$ cat config.mk
export PLATFORM = ihp-sg13g2
export DESIGN_NAME = axil_rw_arbiter
export DESIGN_NICKNAME = d
export VERILOG_FILES = /design/src/rtl/axil_rw_arbiter.sv
export SDC_FILE = /design/constraint.sdc
export NUM_CORES = 1
export LEC_CHECK = 0
export ABC_CLOCK_PERIOD_IN_PS = 2350
export BUFFER_PORTS_ARGS = -buffer_cell sg13g2_buf_2
export CAP_MARGIN = 20
export CORE_MARGIN = 35
export CORE_UTILIZATION = 52
export DETAILED_ROUTE_END_ITERATION = 6
export GPL_ROUTABILITY_DRIVEN = 0
export PLACE_DENSITY = 0.84
export SYNTH_ARGS = -nofsm -noshare
export SYNTH_HDL_FRONTEND = slang
export SYNTH_SLANG_ARGS = --single-unit
$ cat constraint.sdc
create_clock -name iCLK -period 2.35 [get_ports iCLK]
set_input_delay 0.3525 -clock iCLK [delete_from_list [all_inputs] [get_ports iCLK]]
set_output_delay 0.3525 -clock iCLK [all_outputs]
set_load 0.05 [all_outputs]
$ cat src/rtl/axil_rw_arbiter.sv
// AXI4-Lite front end for the GPIO register bank.
// Buffers AW/W/AR, grants one register access at a time round-robin.
module axil_rw_arbiter #(
  parameter int ADDR_W = 32,
  parameter int DATA_W = 32
) (
  input  logic                iCLK,
  input  logic                iRSTN,
  input  logic [ADDR_W-1:0]   iAWADDR,
  input  logic                iAWVALID,
  output logic                oAWREADY,
  input  logic [DATA_W-1:0]   iWDATA,
  input  logic [DATA_W/8-1:0] iWSTRB,
  input  logic                iWVALID,
  output logic                oWREADY,
  output logic [1:0]          oBRESP,
  output logic                oBVALID,
  input  logic                iBREADY,
  input  logic [ADDR_W-1:0]   iARADDR,
  input  logic                iARVALID,
  output logic                oARREADY,
  output logic [DATA_W-1:0]   oRDATA,
  output logic [1:0]          oRRESP,
  output logic                oRVALID,
  input  logic                iRREADY,
  output logic [ADDR_W-1:0]   oREG_ADDR,
  output logic                oREG_WR,
  output logic                oREG_RD,
  output logic [DATA_W-1:0]   oREG_WDATA,
  output logic [DATA_W/8-1:0] oREG_WSTRB,
  input  logic [DATA_W-1:0]   iREG_RDATA,
  input  logic                iREG_ERR
);

  localparam int STRB_W = DATA_W / 8;

  typedef enum logic [2:0] {
    IDLE,
    WR,
    WR_RESP,
    RD,
    RD_WAIT,
    RD_RESP
  } state_t;

  state_t state;
  state_t stateNext;

  logic              awFull;
  logic              wFull;
  logic              arFull;
  logic [ADDR_W-1:0] awAddr;
  logic [DATA_W-1:0] wData;
  logic [STRB_W-1:0] wStrb;
  logic [ADDR_W-1:0] arAddr;
  logic              lastGrantWr;
  logic              wrErr;
  logic [DATA_W-1:0] rData;
  logic              rErr;

  logic wrPend;
  logic rdPend;
  logic grantWr;
  logic grantRd;
  logic bDone;
  logic rDone;

  assign wrPend = awFull & wFull;
  assign rdPend = arFull;
  assign bDone  = (state == WR_RESP) & iBREADY;
  assign rDone  = (state == RD_RESP) & iRREADY;

  always_comb begin
    stateNext = state;
    grantWr   = 1'b0;
    grantRd   = 1'b0;
    unique case (state)
      IDLE: begin
        // on a tie the type that did not win last time goes first
        grantWr = wrPend & (~rdPend | ~lastGrantWr);
        grantRd = rdPend & (~wrPend | lastGrantWr);
        if (grantWr) begin
          stateNext = WR;
        end else if (grantRd) begin
          stateNext = RD;
        end
      end
      WR:      stateNext = WR_RESP;
      WR_RESP: if (iBREADY) stateNext = IDLE;
      RD:      stateNext = RD_WAIT;
      RD_WAIT: stateNext = RD_RESP;
      RD_RESP: if (iRREADY) stateNext = IDLE;
      default: stateNext = IDLE;
    endcase
  end

  always_ff @(posedge iCLK or negedge iRSTN) begin
    if (!iRSTN) begin
      state <= IDLE;
    end else begin
      state <= stateNext;
    end
  end

  always_ff @(posedge iCLK or negedge iRSTN) begin
    if (!iRSTN) begin
      awFull <= 1'b0;
      awAddr <= '0;
    end else if (bDone) begin
      awFull <= 1'b0;
    end else if (iAWVALID && !awFull) begin
      awFull <= 1'b1;
      awAddr <= iAWADDR;
    end
  end

  always_ff @(posedge iCLK or negedge iRSTN) begin
    if (!iRSTN) begin
      wFull <= 1'b0;
      wData <= '0;
      wStrb <= '0;
    end else if (bDone) begin
      wFull <= 1'b0;
    end else if (iWVALID && !wFull) begin
      wFull <= 1'b1;
      wData <= iWDATA;
      wStrb <= iWSTRB;
    end
  end

  always_ff @(posedge iCLK or negedge iRSTN) begin
    if (!iRSTN) begin
      arFull <= 1'b0;
      arAddr <= '0;
    end else if (rDone) begin
      arFull <= 1'b0;
    end else if (iARVALID && !arFull) begin
      arFull <= 1'b1;
      arAddr <= iARADDR;
    end
  end

  always_ff @(posedge iCLK or negedge iRSTN) begin
    if (!iRSTN) begin
      lastGrantWr <= 1'b1;
    end else if (grantWr) begin
      lastGrantWr <= 1'b1;
    end else if (grantRd) begin
      lastGrantWr <= 1'b0;
    end
  end

  always_ff @(posedge iCLK or negedge iRSTN) begin
    if (!iRSTN) begin
      wrErr <= 1'b0;
    end else if (state == WR) begin
      wrErr <= iREG_ERR;
    end
  end

  // read data arrives one cycle after the strobe
  always_ff @(posedge iCLK or negedge iRSTN) begin
    if (!iRSTN) begin
      rData <= '0;
      rErr  <= 1'b0;
    end else if (state == RD_WAIT) begin
      rData <= iREG_RDATA;
      rErr  <= iREG_ERR;
    end
  end

  assign oAWREADY = ~awFull;
  assign oWREADY  = ~wFull;
  assign oARREADY = ~arFull;

  assign oBVALID = (state == WR_RESP);
  assign oBRESP  = {wrErr, 1'b0};
  assign oRVALID = (state == RD_RESP);
  assign oRRESP  = {rErr, 1'b0};
  assign oRDATA  = rData;

  assign oREG_WR    = (state == WR);
  assign oREG_RD    = (state == RD);
  assign oREG_ADDR  = oREG_WR ? awAddr :
                      oREG_RD ? arAddr : '0;
  assign oREG_WDATA = oREG_WR ? wData : '0;
  assign oREG_WSTRB = oREG_WR ? wStrb : '0;

endmodule

$ cat ihp-sg13g2_excerpts/config.mk
# Some lines of ihp-sg13g2/config.mk
# The design's config.mk overrides what is set with ?=.
export DONT_USE_CELLS += \
sg13g2_lgcp_1 \
sg13g2_sighold \
sg13g2_slgcp_1 \
sg13g2_dfrbp_2
export IO_PLACER_V ?= Metal2
export IO_PLACER_H ?= Metal3
export MIN_ROUTING_LAYER    ?= Metal2
export MAX_ROUTING_LAYER    ?= Metal5
$ cat ihp-sg13g2_excerpts/tech.lef
# Some lines of ihp-sg13g2/lef/sg13g2_tech.lef
LAYER Metal2
  TYPE ROUTING ;
  DIRECTION VERTICAL ;
  PITCH 0.48 ;
  WIDTH 0.20 ;
END Metal2
LAYER Metal3
  TYPE ROUTING ;
  DIRECTION HORIZONTAL ;
  PITCH 0.42 ;
  WIDTH 0.20 ;
END Metal3
LAYER Metal4
  TYPE ROUTING ;
  DIRECTION VERTICAL ;
  PITCH 0.48 ;
  WIDTH 0.20 ;
END Metal4
LAYER Metal5
  TYPE ROUTING ;
  DIRECTION HORIZONTAL ;
  PITCH 0.42 ;
  WIDTH 0.20 ;
END Metal5
# Some lines of ihp-sg13g2/lef/sg13g2_stdcell.lef
SITE CoreSite
  CLASS CORE ;
  SIZE 0.48 BY 3.78 ;
END CoreSite
$ cat ihp-sg13g2_excerpts/setRC.tcl
# Some lines of ihp-sg13g2/setRC.tcl
# Resistance in kohm and capacitance in pF, per um of wire. Final timing uses extracted values instead.
set_layer_rc -layer Metal2 -resistance 2.53519E-03 -capacitance 1.69121E-04
set_layer_rc -layer Metal3 -resistance 1.54329E-03 -capacitance 1.82832E-04
set_layer_rc -layer Metal4 -resistance 6.31424E-04 -capacitance 1.66454E-04
set_layer_rc -layer Metal5 -resistance 6.84051E-04 -capacitance 8.57431E-05
set_wire_rc -signal -resistance 2.07259E-03 -capacitance 1.73072E-04
set_wire_rc -clock -resistance 2.48603E-03 -capacitance 1.44812E-04
$ cat ihp-sg13g2_excerpts/cells.lib
/* Parts of the Liberty data used for synthesis and timing (excerpt, values as in the source).
   Cells: for some kinds of gate, the type with the most total area after synthesis (run 1). Some
   cells of the worst setup path after layout (run 1) are included. Some of that path's arcs have
   their delay table, with only the index points near the path's slews and loads. Where several
   tables fit an arc's edges, the slowest sets its delay; tables that set no delay on this path are
   left out. Everything else is left out. */
/* ihp-sg13g2/lib/sg13g2_stdcell_typ_1p20V_25C.lib */
library (sg13g2_stdcell_typ_1p20V_25C) {
  delay_model : table_lookup;
  capacitive_load_unit (1,pf);
  leakage_power_unit : "1pW";
  time_unit : "1ns";
  voltage_unit : "1V";
  nom_temperature : 25;
  nom_voltage : 1.2;
  operating_conditions (sg13g2_stdcell_typ_1p20V_25C) {
    process : 1;
    temperature : 25;
    voltage : 1.2;
  }
  lu_table_template (TIMING_DELAY_7x7ds1) {
    variable_1 : input_net_transition;
    variable_2 : total_output_net_capacitance;
  }
  cell (sg13g2_and2_1) {
    area : 9.072;
    cell_leakage_power : 137.61;
    pin (X) {
      direction : "output";
      function : "(A*B)";
    }
    pin (A) {
      direction : "input";
      capacitance : 0.00254256;
      rise_capacitance : 0.00254437;
      fall_capacitance : 0.00254074;
    }
    pin (B) {
      direction : "input";
      capacitance : 0.00253612;
      rise_capacitance : 0.0025895;
      fall_capacitance : 0.00248274;
    }
  }
  cell (sg13g2_buf_1) {
    area : 7.2576;
    pin (X) {
      direction : "output";
      function : "A";
      timing () {
        related_pin : "A";
        timing_sense : positive_unate;
        timing_type : combinational;
        cell_rise (TIMING_DELAY_7x7ds1) {
          index_1 ("0.0966, 0.174, 0.3294");
          index_2 ("0.0234, 0.039, 0.0648");
          values ( \
            "0.149228, 0.192875, 0.26469", \
            "0.170779, 0.214343, 0.286279", \
            "0.202704, 0.246186, 0.317797" \
          );
        }
      }
    }
    pin (A) {
      direction : "input";
      capacitance : 0.00226339;
      rise_capacitance : 0.00229273;
      fall_capacitance : 0.00223405;
    }
  }
  cell (sg13g2_buf_2) {
    area : 9.072;
    pin (X) {
      direction : "output";
      function : "A";
      timing () {
        related_pin : "A";
        timing_sense : positive_unate;
        timing_type : combinational;
        cell_rise (TIMING_DELAY_7x7ds1) {
          index_1 ("0.0966, 0.174");
          index_2 ("0.001, 0.0468, 0.078");
          values ( \
            "0.0935084, 0.164723, 0.20844", \
            "0.117733, 0.190429, 0.234213" \
          );
        }
      }
    }
    pin (A) {
      direction : "input";
      capacitance : 0.00261926;
      rise_capacitance : 0.002663;
      fall_capacitance : 0.00257552;
    }
  }
  cell (sg13g2_buf_8) {
    area : 23.5872;
    cell_leakage_power : 692.69;
    pin (X) {
      direction : "output";
      function : "A";
    }
    pin (A) {
      direction : "input";
      capacitance : 0.00856578;
      rise_capacitance : 0.00870885;
      fall_capacitance : 0.00842272;
    }
  }
  cell (sg13g2_dfrbpq_1) {
    area : 48.9888;
    cell_leakage_power : 510.516;
    pin (Q) {
      direction : "output";
      function : "IQ";
      timing () {
        related_pin : "CLK";
        timing_sense : non_unate;
        timing_type : rising_edge;
        cell_fall (TIMING_DELAY_7x7ds1) {
          index_1 ("0.0186, 0.0966, 0.174");
          index_2 ("0.0234, 0.039");
          values ( \
            "0.209118, 0.243731", \
            "0.246853, 0.281603", \
            "0.272107, 0.306819" \
          );
        }
      }
    }
    pin (CLK) {
      direction : "input";
      capacitance : 0.00276968;
      rise_capacitance : 0.00296935;
      fall_capacitance : 0.00253673;
    }
    pin (D) {
      direction : "input";
      capacitance : 0.00141962;
      rise_capacitance : 0.00140953;
      fall_capacitance : 0.00142972;
    }
    pin (RESET_B) {
      direction : "input";
      capacitance : 0.00508666;
      rise_capacitance : 0.00509659;
      fall_capacitance : 0.00507838;
    }
    ff (IQ,IQN) {
      clear : "RESET_B'";
      clocked_on : "CLK";
      next_state : "D";
    }
  }
  cell (sg13g2_mux2_1) {
    area : 18.144;
    cell_leakage_power : 246.339;
    pin (X) {
      direction : "output";
      function : "(!S*A0)+(S*A1)";
    }
    pin (A0) {
      direction : "input";
      capacitance : 0.00278055;
      rise_capacitance : 0.00282301;
      fall_capacitance : 0.00273808;
    }
    pin (A1) {
      direction : "input";
      capacitance : 0.00288461;
      rise_capacitance : 0.0029269;
      fall_capacitance : 0.00284232;
    }
    pin (S) {
      direction : "input";
      capacitance : 0.00505031;
      rise_capacitance : 0.00509659;
      fall_capacitance : 0.00500403;
    }
  }
  cell (sg13g2_nand3_1) {
    area : 9.072;
    pin (Y) {
      direction : "output";
      function : "!(A*B*C)";
      timing () {
        related_pin : "C";
        timing_sense : negative_unate;
        timing_type : combinational;
        cell_fall (TIMING_DELAY_7x7ds1) {
          index_1 ("0.0966, 0.174, 0.3294");
          index_2 ("0.001, 0.0234, 0.039");
          values ( \
            "0.0828929, 0.223763, 0.317191", \
            "0.099889, 0.250183, 0.344842", \
            "0.123249, 0.295429, 0.395541" \
          );
        }
      }
    }
    pin (A) {
      direction : "input";
      capacitance : 0.00287977;
      rise_capacitance : 0.00291574;
      fall_capacitance : 0.0028438;
    }
    pin (B) {
      direction : "input";
      capacitance : 0.00300949;
      rise_capacitance : 0.00311491;
      fall_capacitance : 0.00290407;
    }
    pin (C) {
      direction : "input";
      capacitance : 0.00297917;
      rise_capacitance : 0.00310025;
      fall_capacitance : 0.00285809;
    }
  }
  cell (sg13g2_nor2_2) {
    area : 10.8864;
    pin (Y) {
      direction : "output";
      function : "!(A+B)";
      timing () {
        related_pin : "B";
        timing_sense : negative_unate;
        timing_type : combinational;
        cell_rise (TIMING_DELAY_7x7ds1) {
          index_1 ("0.0966, 0.174");
          index_2 ("0.0234, 0.039, 0.0648");
          values ( \
            "0.133242, 0.179925, 0.255235", \
            "0.161613, 0.212425, 0.289809" \
          );
        }
      }
    }
    pin (A) {
      direction : "input";
      capacitance : 0.00580332;
      rise_capacitance : 0.0057576;
      fall_capacitance : 0.00584904;
    }
    pin (B) {
      direction : "input";
      capacitance : 0.00560432;
      rise_capacitance : 0.00575112;
      fall_capacitance : 0.00545751;
    }
  }
  cell (sg13g2_o21ai_1) {
    area : 9.072;
    cell_leakage_power : 126.64;
    pin (Y) {
      direction : "output";
      function : "!((A1+A2)*B1)";
      timing () {
        related_pin : "B1";
        timing_sense : negative_unate;
        timing_type : combinational;
        when : "(!A1 * A2)";
        cell_rise (TIMING_DELAY_7x7ds1) {
          index_1 ("0.0186, 0.0966");
          index_2 ("0.001, 0.0234");
          values ( \
            "0.0262113, 0.103863", \
            "0.049992, 0.147256" \
          );
        }
      }
    }
    pin (A1) {
      direction : "input";
      capacitance : 0.00337155;
      rise_capacitance : 0.00346418;
      fall_capacitance : 0.00327892;
    }
    pin (A2) {
      direction : "input";
      capacitance : 0.0033406;
      rise_capacitance : 0.00352754;
      fall_capacitance : 0.00315366;
    }
    pin (B1) {
      direction : "input";
      capacitance : 0.00320963;
      rise_capacitance : 0.00329962;
      fall_capacitance : 0.00311964;
    }
  }
}
Use of the excerpt's cells after synthesis (run 1)
{ "synth_cell_usage": {"columns": ["lib_cell", "n", "area_um2"], "rows": [
  ["dfrbpq_1", 141, 6907.4],
  ["mux2_1", 134, 2431.3],
  ["buf_8", 17, 401.0],
  ["and2_1", 37, 335.7],
  ["o21ai_1", 35, 317.5],
  ["nand3_1", 33, 299.4],
  ["buf_2", 7, 63.5],
  ["buf_1", 7, 50.8],
  ["nor2_2", 1, 10.9],
  ["other types (18)", 79, 716.6],
  ["total", 491, 11534.1]
]} }

Slew, load and delay along the final worst setup path (run 1)
Loads are pin plus wire capacitance. Wire resistance can move a delay away from a plain table lookup.
{ "layout_launch": {"path_kind": "register to output", "launch_clk_at_ns": 0.3663} }
{ "layout_path_arcs": {"columns": ["lib_cell", "arc", "edge_in_out", "input_wire_delay_ns", "input_slew_ns", "fanout", "load_cap_pF", "arc_delay_ns"], "rows": [
  ["dfrbpq_1", "CLK to Q", "rise to fall", 0.0000, 0.0259, 6, 0.0322, 0.2320],
  ["nor2_2", "B to Y", "fall to rise", 0.0003, 0.1040, 7, 0.0324, 0.1626],
  ["buf_1", "A to X", "rise to rise", 0.0006, 0.1523, 8, 0.0411, 0.2138],
  ["buf_1", "A to X", "rise to rise", 0.0007, 0.1729, 8, 0.0384, 0.2122],
  ["buf_1", "A to X", "rise to rise", 0.0004, 0.1623, 8, 0.0368, 0.2046],
  ["nand3_1", "C to Y", "rise to fall", 0.0008, 0.1558, 1, 0.0060, 0.1288],
  ["o21ai_1", "B1 to Y", "fall to rise", 0.0001, 0.0906, 1, 0.0072, 0.0748],
  ["buf_2", "A to X", "rise to rise", 0.0001, 0.1149, 1, 0.0549, 0.1815]
]} }
{ "layout_capture": {"arrival_ns": 1.7807, "required_ns": 1.9975, "path_slack_ns": 0.2168} }

==> out/results.md, run 1 <==
| Item | This run |
|---|---|
| Failing checks | max-fanout violations |
| TritonCTS clock tree | built |
| Total vias in the final route | 4781 |
| Worst-case clock buffer depth | 3 |
| Number of standard cells in the layout, taps in and fillers out | 828 |
| Relative slew slack | 0.751 |
| Total die area | 47900 µm² |
| Top Ports | 251 |
| CORE AREA | 21400 µm² |
| Floorplan row count | 38 |
| Status | complete, but fails checks |
| CP startpoint kind | flop |
| Global-route wire length before repair | 43500 µm |
| Proportion of layout cells with a drive suffix above 1 | 0.372 |
| Endpoints failing hold | 0 |
| Dpl cells | 766 |
| Number of max-capacitance violations reported | 0 |
| Primary flip-flop cell chosen by synthesis mapping | sg13g2_dfrbpq_1 |
| DIE WIDTH | 219 µm |
| Worst Path Required | 2.00 ns |
| Final setup TNS | 0 ns |
| Count of H-tree levels built during CTS | 5 |
| Post-Syn Area | 11500 µm² |
| Gate count after technology mapping | 491 |
| Leakage power summed over all cells | 539 nW |
| Library cell used as clock root buffer | sg13g2_buf_8 |
| Post-synthesis register bit count | 141 |
| Largest net degree at the start of global routing | 17 |
| Transition at the pin with the smallest max-transition slack | 0.623 ns |
| Combined area of the multi-input logic cells | 3680 µm² |
| Register area | 6910 µm² |
| Remaining global-route overflow | 0 |
| Highest achievable clock rate | 469 MHz |
| Avg Vias per Cell | 5.77 |
| Count of synthesis-stage warnings from yosys | 1 |
| Kind of capture point of the worst setup path | output port |
| Post-route DRC violation count | 0 |
| Net count of the finished layout | 957 |
| Worst-skew pair later-pin latency | 0.37 ns |
| Final WL | 30600 µm |
| Post CTS Setup Buffer Count | 0 |
| Fraction of the yosys area taken by sequential cells | 0.599 |
| CTS Sinks | 141 |
| Area overhead of the layout relative to synthesis | 31.2% |
| Final worst slack | 0.217 ns |
| Path type of the worst min-delay path | in2reg |
| Cell chain of the critical path | nor2_2 > buf_1 > buf_1 > buf_1 > nand3_1 > o21ai_1 > buf_2 |
| Number of violations reported at the end of detailed-routing iteration 0 | 221 |
| Power Density | 793 nW/µm² |
| Netlist cell types | 27 |
| Number of iterations in the first detailed-routing pass | 4 |
| Height of the chip | 219 µm |
| Setup Skew | 0.00532 ns |
| Max Fanout on Critical Path | 8 |
| Overall Power | 12.0 mW |
| Final setup vio count | 0 |
| Kind of critical path | reg2out |
| Effective utilization at floorplan | 0.540 |
| Number of tap cells added at floorplan | 0 |
| Count of instances resized after the clock tree is built | 0 |
| Average cell area after synthesis | 23.5 µm² |
| # fillers | 869 |
| Via count of the first global-routing pass | 5302 |
| Clock period minus final worst setup slack | 2.13 ns |
| Residual antenna-violating net count after detailed routing | 0 |
| Worst setup slack before clock tree synthesis | 0.660 ns |
| Critical path's most frequent cell | sg13g2_buf_1 |
| Clock transition at the register clock pins on the worst setup and hold paths after CTS | 0.03 ns |
| Initial antenna violation count | 0 |
| Worst path slowest cell | sg13g2_dfrbpq_1 |
| # port buffers | 248 |
| Tcrit/Tclk final | 0.908 |
| Worst Hold Slack | 0.160 ns |
| Max-fanout violation count | 1 |
| Number of max-slew violations in the final report | 0 |
| Placed wire-length estimate after detailed placement | 25000 µm |
| Data arrival at the endpoint of the critical path | 1.78 ns |
| Overall track demand over capacity in global routing | 0.0831 |
| Routed wire length per instance | 37.0 µm |
| Setup repair after global routing missed its margin | false |
| Number of hold buffers added after CTS | 0 |
| Maximum resistive drop on vdd | 9820 µV |
| TritonCTS buffer count | 49 |
| Largest stage delay on the critical path | 0.23 ns |
| Ant diodes | 0 |
-- kinds of logic (layout without fill, tap and decap cells) --
group,Yosys count,in the layout,share of synthesized area
other cells,1,2,0.000629
mux,134,134,0.211
simple gates,91,91,0.0722
buf+inv,80,416,0.0813
compound gates,44,44,0.0362
flops,141,141,0.599
-- metrics by stage --
step	cell area, µm²	utilization
2_1_floorplan	11500	-
3_3_place_gp	13600	0.634
3_5_place_dp	13600	0.634
4_1_cts	15100	0.708
5_1_grt	15100	0.708
6_report	15100	0.708
-- routing by layer --
metal	GRT usage	routed length [µm]	vias up
Metal2	0.187	15100	2291
Metal3	0.148	15300	57
Metal1	-	-	2433
Metal5	0	0	-
Metal4	0.000896	257	0
-- cell usage after synthesis, types with 3 or more instances --
| library cell | number | area (µm²) |
|---|---|---|
| sg13g2_buf_4 | 4 | 58.1 |
| sg13g2_a21oi_1 | 4 | 36.3 |
| sg13g2_nand3_1 | 33 | 299 |
| sg13g2_nand2b_1 | 4 | 36.3 |
| sg13g2_mux2_1 | 134 | 2430 |
| sg13g2_buf_16 | 3 | 136 |
| sg13g2_buf_1 | 7 | 50.8 |
| sg13g2_buf_2 | 7 | 63.5 |
| sg13g2_o21ai_1 | 35 | 318 |
| sg13g2_and2_1 | 37 | 336 |
| sg13g2_dfrbpq_1 | 141 | 6910 |
| sg13g2_inv_1 | 42 | 229 |
| sg13g2_nand2_1 | 3 | 21.8 |
| sg13g2_nor2_1 | 4 | 29.0 |
| sg13g2_buf_8 | 17 | 401 |
-- placed cells by master, fill, tap and decap left out --
cell type,n
sg13g2_nor2b_1,2
sg13g2_buf_4,1
sg13g2_nor4_1,1
sg13g2_nand2_1,3
sg13g2_a21o_1,1
sg13g2_nand2b_1,4
sg13g2_nor2_2,1
sg13g2_buf_8,33
sg13g2_nand2b_2,1
sg13g2_inv_1,55
sg13g2_buf_1,61
sg13g2_and2_2,1
sg13g2_dfrbpq_1,141
sg13g2_buf_16,16
sg13g2_nand2_2,1
sg13g2_a21oi_2,2
sg13g2_nor2b_2,2
sg13g2_a22oi_1,2
sg13g2_buf_2,250
sg13g2_and2_1,37
sg13g2_a21oi_1,4
sg13g2_nand3_1,33
sg13g2_mux2_1,134
sg13g2_tielo,2
sg13g2_o21ai_1,35
sg13g2_nor3_1,1
sg13g2_nor2_1,4
-- power breakdown --
part           internal [mW]  switching (mW)
sequential              4.88           0.423
combinational           1.42            2.36
clock                   2.03           0.877
total                   8.33            3.66
-- state kept, by name, indices dropped and copies added, names as in the netlist --
name         count
state            3
lastGrantWr      1
wData           32
awAddr          32
oRDATA          32
awFull           1
arAddr          32
arFull           1
rErr             1
wFull            1
wrErr            1
wStrb            4
-- critical path, delay by kind of cell (launching register included) --
kind	cells	cell delay, ns
buffers and inverters	4	0.80
AO/OA/AOI/OAI	1	0.07
flip-flops	1	0.23
AND/OR/NAND/NOR	2	0.29
-- final cells by class --
cell class,instances,area share
Timing Repair Buffer,312,0.180
Multi-Input combinational cell,269,0.243
Inverter,42,0.0151
Clock buffer,49,0.0994
Clock inverter,13,0.00468
Tie cell,2,0.000959
Sequential cell,141,0.456
-- path summary, 6_finish.rpt --
kind | from | to | slack, ns | cells after the start
setup reg to reg | state[0] | arAddr[5] | 0.74 | 5
setup / recovery | state[2] | oREG_ADDR[1] | 0.22 | 7
max in group asynchronous | iRSTN | state[0] | 1.42 | 4
hold / removal | iARVALID | arFull | 0.16 | 3
hold reg to reg | lastGrantWr | lastGrantWr | 0.28 | 1
min in group asynchronous | iRSTN | arAddr[17] | 0.22 | 1
(Power assumes the default switching activity.)
==> run 2: changes to the inputs <==
Settings changed: ABC_AREA from default to 1, PLACE_DENSITY 0.84 to 0.82.
==> run 2 against run 1 <==
The flow still finishes with violations (max-fanout violations); critical path depth increased by 2; global-route usage decreased by 0.46 points; sequential power decreased by 4%; first-iteration DRC count increased by 35%; sequential cell count unchanged; clock power about the same; critical path type unchanged; critical endpoint is now oREG_WDATA[22].
==> out/results.md, run 2 <==
| Item | This run |
|---|---|
| Highest achievable clock rate | 486 MHz |
| # port buffers | 248 |
| Avg Vias per Cell | 5.34 |
| Number of iterations in the first detailed-routing pass | 4 |
| Failing checks | max-fanout violations |
| Leakage power summed over all cells | 605 nW |
| Maximum resistive drop on vdd | 11200 µV |
| Library cell used as clock root buffer | sg13g2_buf_8 |
| Number of max-capacitance violations reported | 0 |
| CORE AREA | 23400 µm² |
| Most numerous cell types in the synthesized netlist | sg13g2_dfrbpq_1 (141), sg13g2_inv_1 (113), sg13g2_o21ai_1 (103) |
| Fraction of the yosys area taken by sequential cells | 0.551 |
| Primary flip-flop cell chosen by synthesis mapping | sg13g2_dfrbpq_1 |
| Final setup vio count | 0 |
| Kind of capture point of the worst setup path | output port |
| Total die area | 50800 µm² |
| Count of instances resized after the clock tree is built | 0 |
| Routed wire length per instance | 30.5 µm |
| Post-route DRC violation count | 0 |
| Worst setup slack before clock tree synthesis | 0.676 ns |
| Number of max-slew violations in the final report | 0 |
| Transition at the pin with the smallest max-transition slack | 0.248 ns |
| Cell accounting for the most synthesized area | sg13g2_dfrbpq_1 |
| Count of synthesis-stage warnings from yosys | 1 |
| Remaining global-route overflow | 0 |
| Endpoints failing hold | 0 |
| Data arrival at the endpoint of the critical path | 1.70 ns |
| Post-route standard cell area excluding fillers | 15900 µm² |
| Number of violations reported at the end of detailed-routing iteration 0 | 299 |
| Initial antenna violation count | 0 |
| Worst-skew pair later-pin latency | 0.37 ns |
| Clock period minus final worst setup slack | 2.06 ns |
| Tcrit/Tclk final | 0.876 |
| Total vias in the final route | 5426 |
| Status | complete, but fails checks |
| Setup repair after global routing missed its margin | false |
| Max Fanout on Critical Path | 8 |
| Residual antenna-violating net count after detailed routing | 0 |
| Number of hold buffers added after CTS | 0 |
| Post-detailed-placement cell area | 14300 µm² |
| Netlist cell types | 21 |
| Relative slew slack | 0.901 |
| Placed wire-length estimate after detailed placement | 25500 µm |
| Most common library cell in the layout ignoring fill and taps | sg13g2_buf_2 |
| Synth area leaders | sg13g2_dfrbpq_1 (55%), sg13g2_o21ai_1 (7.4%), sg13g2_nand2_2 (5.9%), sg13g2_buf_16 (5.1%), sg13g2_inv_1 (4.9%) |
| Setup Skew | 0.00535 ns |
| Final worst slack | 0.293 ns |
| Fraction of post-synthesis cell area in the top cell type by area | 0.551 |
| Number of tap cells added at floorplan | 0 |
| Path type of the worst min-delay path | in2reg |
| Height of the chip | 225 µm |
| Largest net degree at the start of global routing | 17 |
| Count leader, synth | sg13g2_dfrbpq_1 |
| Clock transition at the register clock pins on the worst setup and hold paths after CTS | 0.02 ns |
| Final setup TNS | 0 ns |
| Worst Hold Slack | 0.155 ns |
| Post CTS Setup Buffer Count | 0 |
| Wire length on Metal2 | 17200 µm |
| Gate count after technology mapping | 673 |
| Global-route wire length before repair | 43700 µm |
| Power Density | 726 nW/µm² |
| Metal4 layer wire length in the routed design | 809 µm |
| Kind of critical path | reg2out |
| Top library cells by usage in the layout, fill and taps aside | sg13g2_buf_2 (253), sg13g2_dfrbpq_1 (141), sg13g2_inv_1 (126) |
| Average cell area after synthesis | 18.6 µm² |
| Top Ports | 251 |
| TritonCTS buffer count | 49 |
| Final WL | 31100 µm |
| Via count of the first global-routing pass | 5486 |
| Max-fanout violation count | 1 |
| DIE WIDTH | 225 µm |
| Worst-case clock buffer depth | 3 |
| Ant diodes | 0 |
| Net count of the finished layout | 1146 |
| Effective utilization at floorplan | 0.535 |
| TritonCTS clock tree | built |
| Area overhead of the layout relative to synthesis | 26.5% |
| Post-Syn Area | 12500 µm² |
| Post-synthesis register bit count | 141 |
| CP startpoint kind | flop |
| CTS Sinks | 141 |
| Metal3 wirelength from detailed routing | 13000 µm |
| Worst Path Required | 2.00 ns |
| Count of H-tree levels built during CTS | 5 |
| Proportion of layout cells with a drive suffix above 1 | 0.428 |
| Overall track demand over capacity in global routing | 0.0785 |
| Floorplan row count | 40 |
[run 2: changes by cell type in the layout (fill, tap and decap cells not counted), moves of 29 or more]
cell            change
sg13g2_nand2_1     +47
sg13g2_mux2_1     -102
sg13g2_nor2b_1     +35
sg13g2_and2_1      -37
sg13g2_nor2_2      +29
sg13g2_inv_1       +71
sg13g2_nand3_1     -30
sg13g2_nand2_2     +67
sg13g2_o21ai_1     +68
[run 2: cells by family after synthesis]
logic type,count (synthesis),synth area share
simple gates,200,0.151
other cells,1,0.000579
buf+inv,158,0.137
flops,141,0.551
mux,32,0.0463
compound gates,141,0.114
[run 2: path summary, 6_finish.rpt]
kind                            start              to  slack, ns  depth (start not counted)
setup / recovery             state[0]  oREG_WDATA[22]       0.29                          9
hold / removal                iRREADY          arFull       0.15                          2
setup reg to reg             state[0]       arAddr[7]       0.91                          9
hold reg to reg            awAddr[21]      awAddr[21]       0.29                          2
max in group asynchronous       iRSTN       oRDATA[4]       1.48                          4
min in group asynchronous       iRSTN       arAddr[2]       0.24                          1
[run 2: power breakdown]
group / total (mW) / internal, mW / switching, mW
registers: 5.10 / 4.72 / 0.383
clock network: 2.89 / 2.03 / 0.860
logic: 3.53 / 1.19 / 2.34
[run 2: per-layer routing]
metal,vias up,track usage,share of wire
Metal1,2879,-,-
Metal2,2450,0.203,0.56
Metal3,97,0.119,0.42
Metal4,0,0,0.026
Metal5,-,0,0
[run 2: layout make-up]
type	count	area, µm²
Sequential cell	141	6910
Clock inverter	13	70.8
Fill cell	1109	7570
Clock buffer	49	1500
Multi-Input combinational cell	373	3910
Inverter	117	659
Tie cell	2	14.5
Timing Repair Buffer	322	2800
[run 2: critical path, cell delays in order (launching register included)]
cell             delay [ns]
sg13g2_dfrbpq_1        0.24
sg13g2_inv_4           0.05
sg13g2_nor2_2          0.07
sg13g2_nand2_2         0.08
sg13g2_buf_1           0.15
sg13g2_buf_1           0.17
sg13g2_buf_1           0.14
sg13g2_buf_1           0.15
sg13g2_nor2b_1         0.10
sg13g2_buf_2           0.18
[run 2: per-stage QoR]
step	instances	utilization	total power, mW
final	1017	0.677	11.5
after global routing	1017	0.677	12.0
after CTS	1017	0.677	11.6
after detailed placement	955	0.610	8.65
after global placement	955	0.610	8.58
after floorplan	674	-	7.74
==> run 3: changes to the inputs <==
Settings changed: REMOVE_ABC_BUFFERS from default to 1.
==> run 3 against run 2 <==
Sequential cell count is the same; critical path type unchanged; setup slack gained 0.087 ns; sequential power is essentially flat; count of clock-buffer cells in the layout is the same; die area is the same; the flow still finishes with violations (max-fanout violations); largest power group unchanged; clock skew grew 0.0029 ns; critical path depth is the same.
==> out/results.md, run 3 (synthesis results as in run 2) <==
| Item | This run |
|---|---|
| Kind of critical path | reg2out |
| Via count of the first global-routing pass | 5707 |
| Number of iterations in the first detailed-routing pass | 4 |
| Count of H-tree levels built during CTS | 5 |
| Max Fanout on Critical Path | 8 |
| Final setup TNS | 0 ns |
| Largest net degree at the start of global routing | 17 |
| Area overhead of the layout relative to synthesis | 26.5% |
| Placed wire-length estimate after detailed placement | 25200 µm |
| Floorplan row count | 40 |
| TritonCTS clock tree | built |
| Tcrit/Tclk final | 0.839 |
| Setup Skew | 0.00820 ns |
| Final WL | 30600 µm |
| Endpoints failing hold | 0 |
| Power Density | 724 nW/µm² |
| Overall track demand over capacity in global routing | 0.0779 |
| Clock transition at the register clock pins on the worst setup and hold paths after CTS | 0.02 ns |
| Highest achievable clock rate | 507 MHz |
| Final design utilization | 0.677 |
| Kind of capture point of the worst setup path | output port |
| Transition at the pin with the smallest max-transition slack | 0.289 ns |
| Failing checks | max-fanout violations |
| Most common library cell in the layout ignoring fill and taps | sg13g2_buf_2 |
| Number of max-capacitance violations reported | 0 |
| Final setup vio count | 0 |
| Maximum resistive drop on vdd | 10500 µV |
| Leakage power summed over all cells | 602 nW |
| Post-detailed-placement cell area | 14300 µm² |
| Global-route wire length before repair | 44100 µm |
| TritonCTS buffer count | 49 |
| CTS Sinks | 141 |
| Final worst slack | 0.379 ns |
| Remaining global-route overflow | 0 |
| Number of max-slew violations in the final report | 0 |
| Clock period minus final worst setup slack | 1.97 ns |
| Initial antenna violation count | 0 |
| Worst Path Required | 2.00 ns |
| CP startpoint kind | flop |
| Number of hold buffers added after CTS | 0 |
| Post-route DRC violation count | 0 |
| Number of violations reported at the end of detailed-routing iteration 0 | 330 |
| Total die area | 50800 µm² |
| Worst setup slack before clock tree synthesis | 0.735 ns |
| Count of cells along the worst register-to-register path | 9 |
| CORE AREA | 23400 µm² |
| Net count of the finished layout | 1147 |
| Effective utilization at floorplan | 0.535 |
| Total vias in the final route | 5511 |
| Worst hold stages | 3 |
| Avg Vias per Cell | 5.41 |
| Ant diodes | 0 |
| Max-fanout violation count | 1 |
| Proportion of layout cells with a drive suffix above 1 | 0.424 |
| Status | complete, but fails checks |
| DIE WIDTH | 225 µm |
| Top library cells by usage in the layout, fill and taps aside | sg13g2_buf_2 (251), sg13g2_dfrbpq_1 (141), sg13g2_inv_1 (126) |
| Count of instances resized after the clock tree is built | 0 |
| Routed wire length per instance | 30.1 µm |
| Library cell used as clock root buffer | sg13g2_buf_8 |
| Residual antenna-violating net count after detailed routing | 0 |
| # port buffers | 248 |
| Height of the chip | 225 µm |
| Top Ports | 251 |
| Post CTS Setup Buffer Count | 0 |
| Path type of the worst min-delay path | in2reg |
| Relative slew slack | 0.885 |
| Post-route standard cell area excluding fillers | 15900 µm² |
| Number of tap cells added at floorplan | 0 |
| Setup repair after global routing missed its margin | false |
| Worst-case clock buffer depth | 3 |
| Data arrival at the endpoint of the critical path | 1.62 ns |
| Worst-skew pair later-pin latency | 0.37 ns |
==> run 3: cell count changes in the layout (fill, tap and decap cells not counted) <==
cell          change
sg13g2_buf_4      -1
sg13g2_buf_2      -2
sg13g2_buf_1      +4
==> run 3: worst max-delay path, cell delays in order (launching register included) <==
cell and delay, ns:
sg13g2_dfrbpq_1 0.24, sg13g2_inv_4 0.05, sg13g2_nor2_2 0.06, sg13g2_nand2_2 0.12, sg13g2_inv_4 0.07, sg13g2_buf_1 0.17
sg13g2_buf_1 0.21, sg13g2_nand2_1 0.08, sg13g2_o21ai_1 0.07, sg13g2_buf_2 0.19
==> run 3: through the flow <==
step                hold WS (ns)  total power [mW]  instances
finish                     0.158              11.5       1018
global route               0.136              12.0       1018
floorplan                  0.266              7.46        633
detailed placement         0.280              8.64        956
CTS                        0.136              11.6       1018
global placement           0.274              8.57        956
==> run 3: worst paths after layout <==
| path | from | to | slack, ns |
|---|---|---|---|
| min in group asynchronous | iRSTN | awAddr[9] | 0.37 |
| min reg2reg | wData[0] | wData[0] | 0.29 |
| max | state[0] | oREG_ADDR[6] | 0.38 |
| min | iAWADDR[17] | awAddr[17] | 0.16 |
| max reg2reg | state[1] | wData[15] | 0.89 |
| max in group asynchronous | iRSTN | wData[12] | 1.49 |
==> run 3: layer usage <==
metal / routed length (µm) / track usage / vias up / share of wire
Metal1: - / - / 2881 / -
Metal2: 16500 / 0.199 / 2487 / 0.54
Metal3: 13200 / 0.121 / 143 / 0.43
Metal4: 938 / 0 / 0 / 0.031
Metal5: 0 / 0 / - / 0
==> run 3: cell type report <==
type / count / area, µm²
multi-input combinational: 373 / 3910
timing repair buffer: 323 / 2800
inverter: 117 / 659
clock buffer: 49 / 1500
sequential: 141 / 6910
tie: 2 / 14.5
clock inverter: 13 / 70.8
fill: 1134 / 7580
==> run 3: power breakdown <==
part / switching [mW] / internal [mW] / total, mW
Sequential: 0.372 / 4.72 / 5.09
Clock: 0.857 / 2.03 / 2.89
Combinational: 2.33 / 1.19 / 3.51
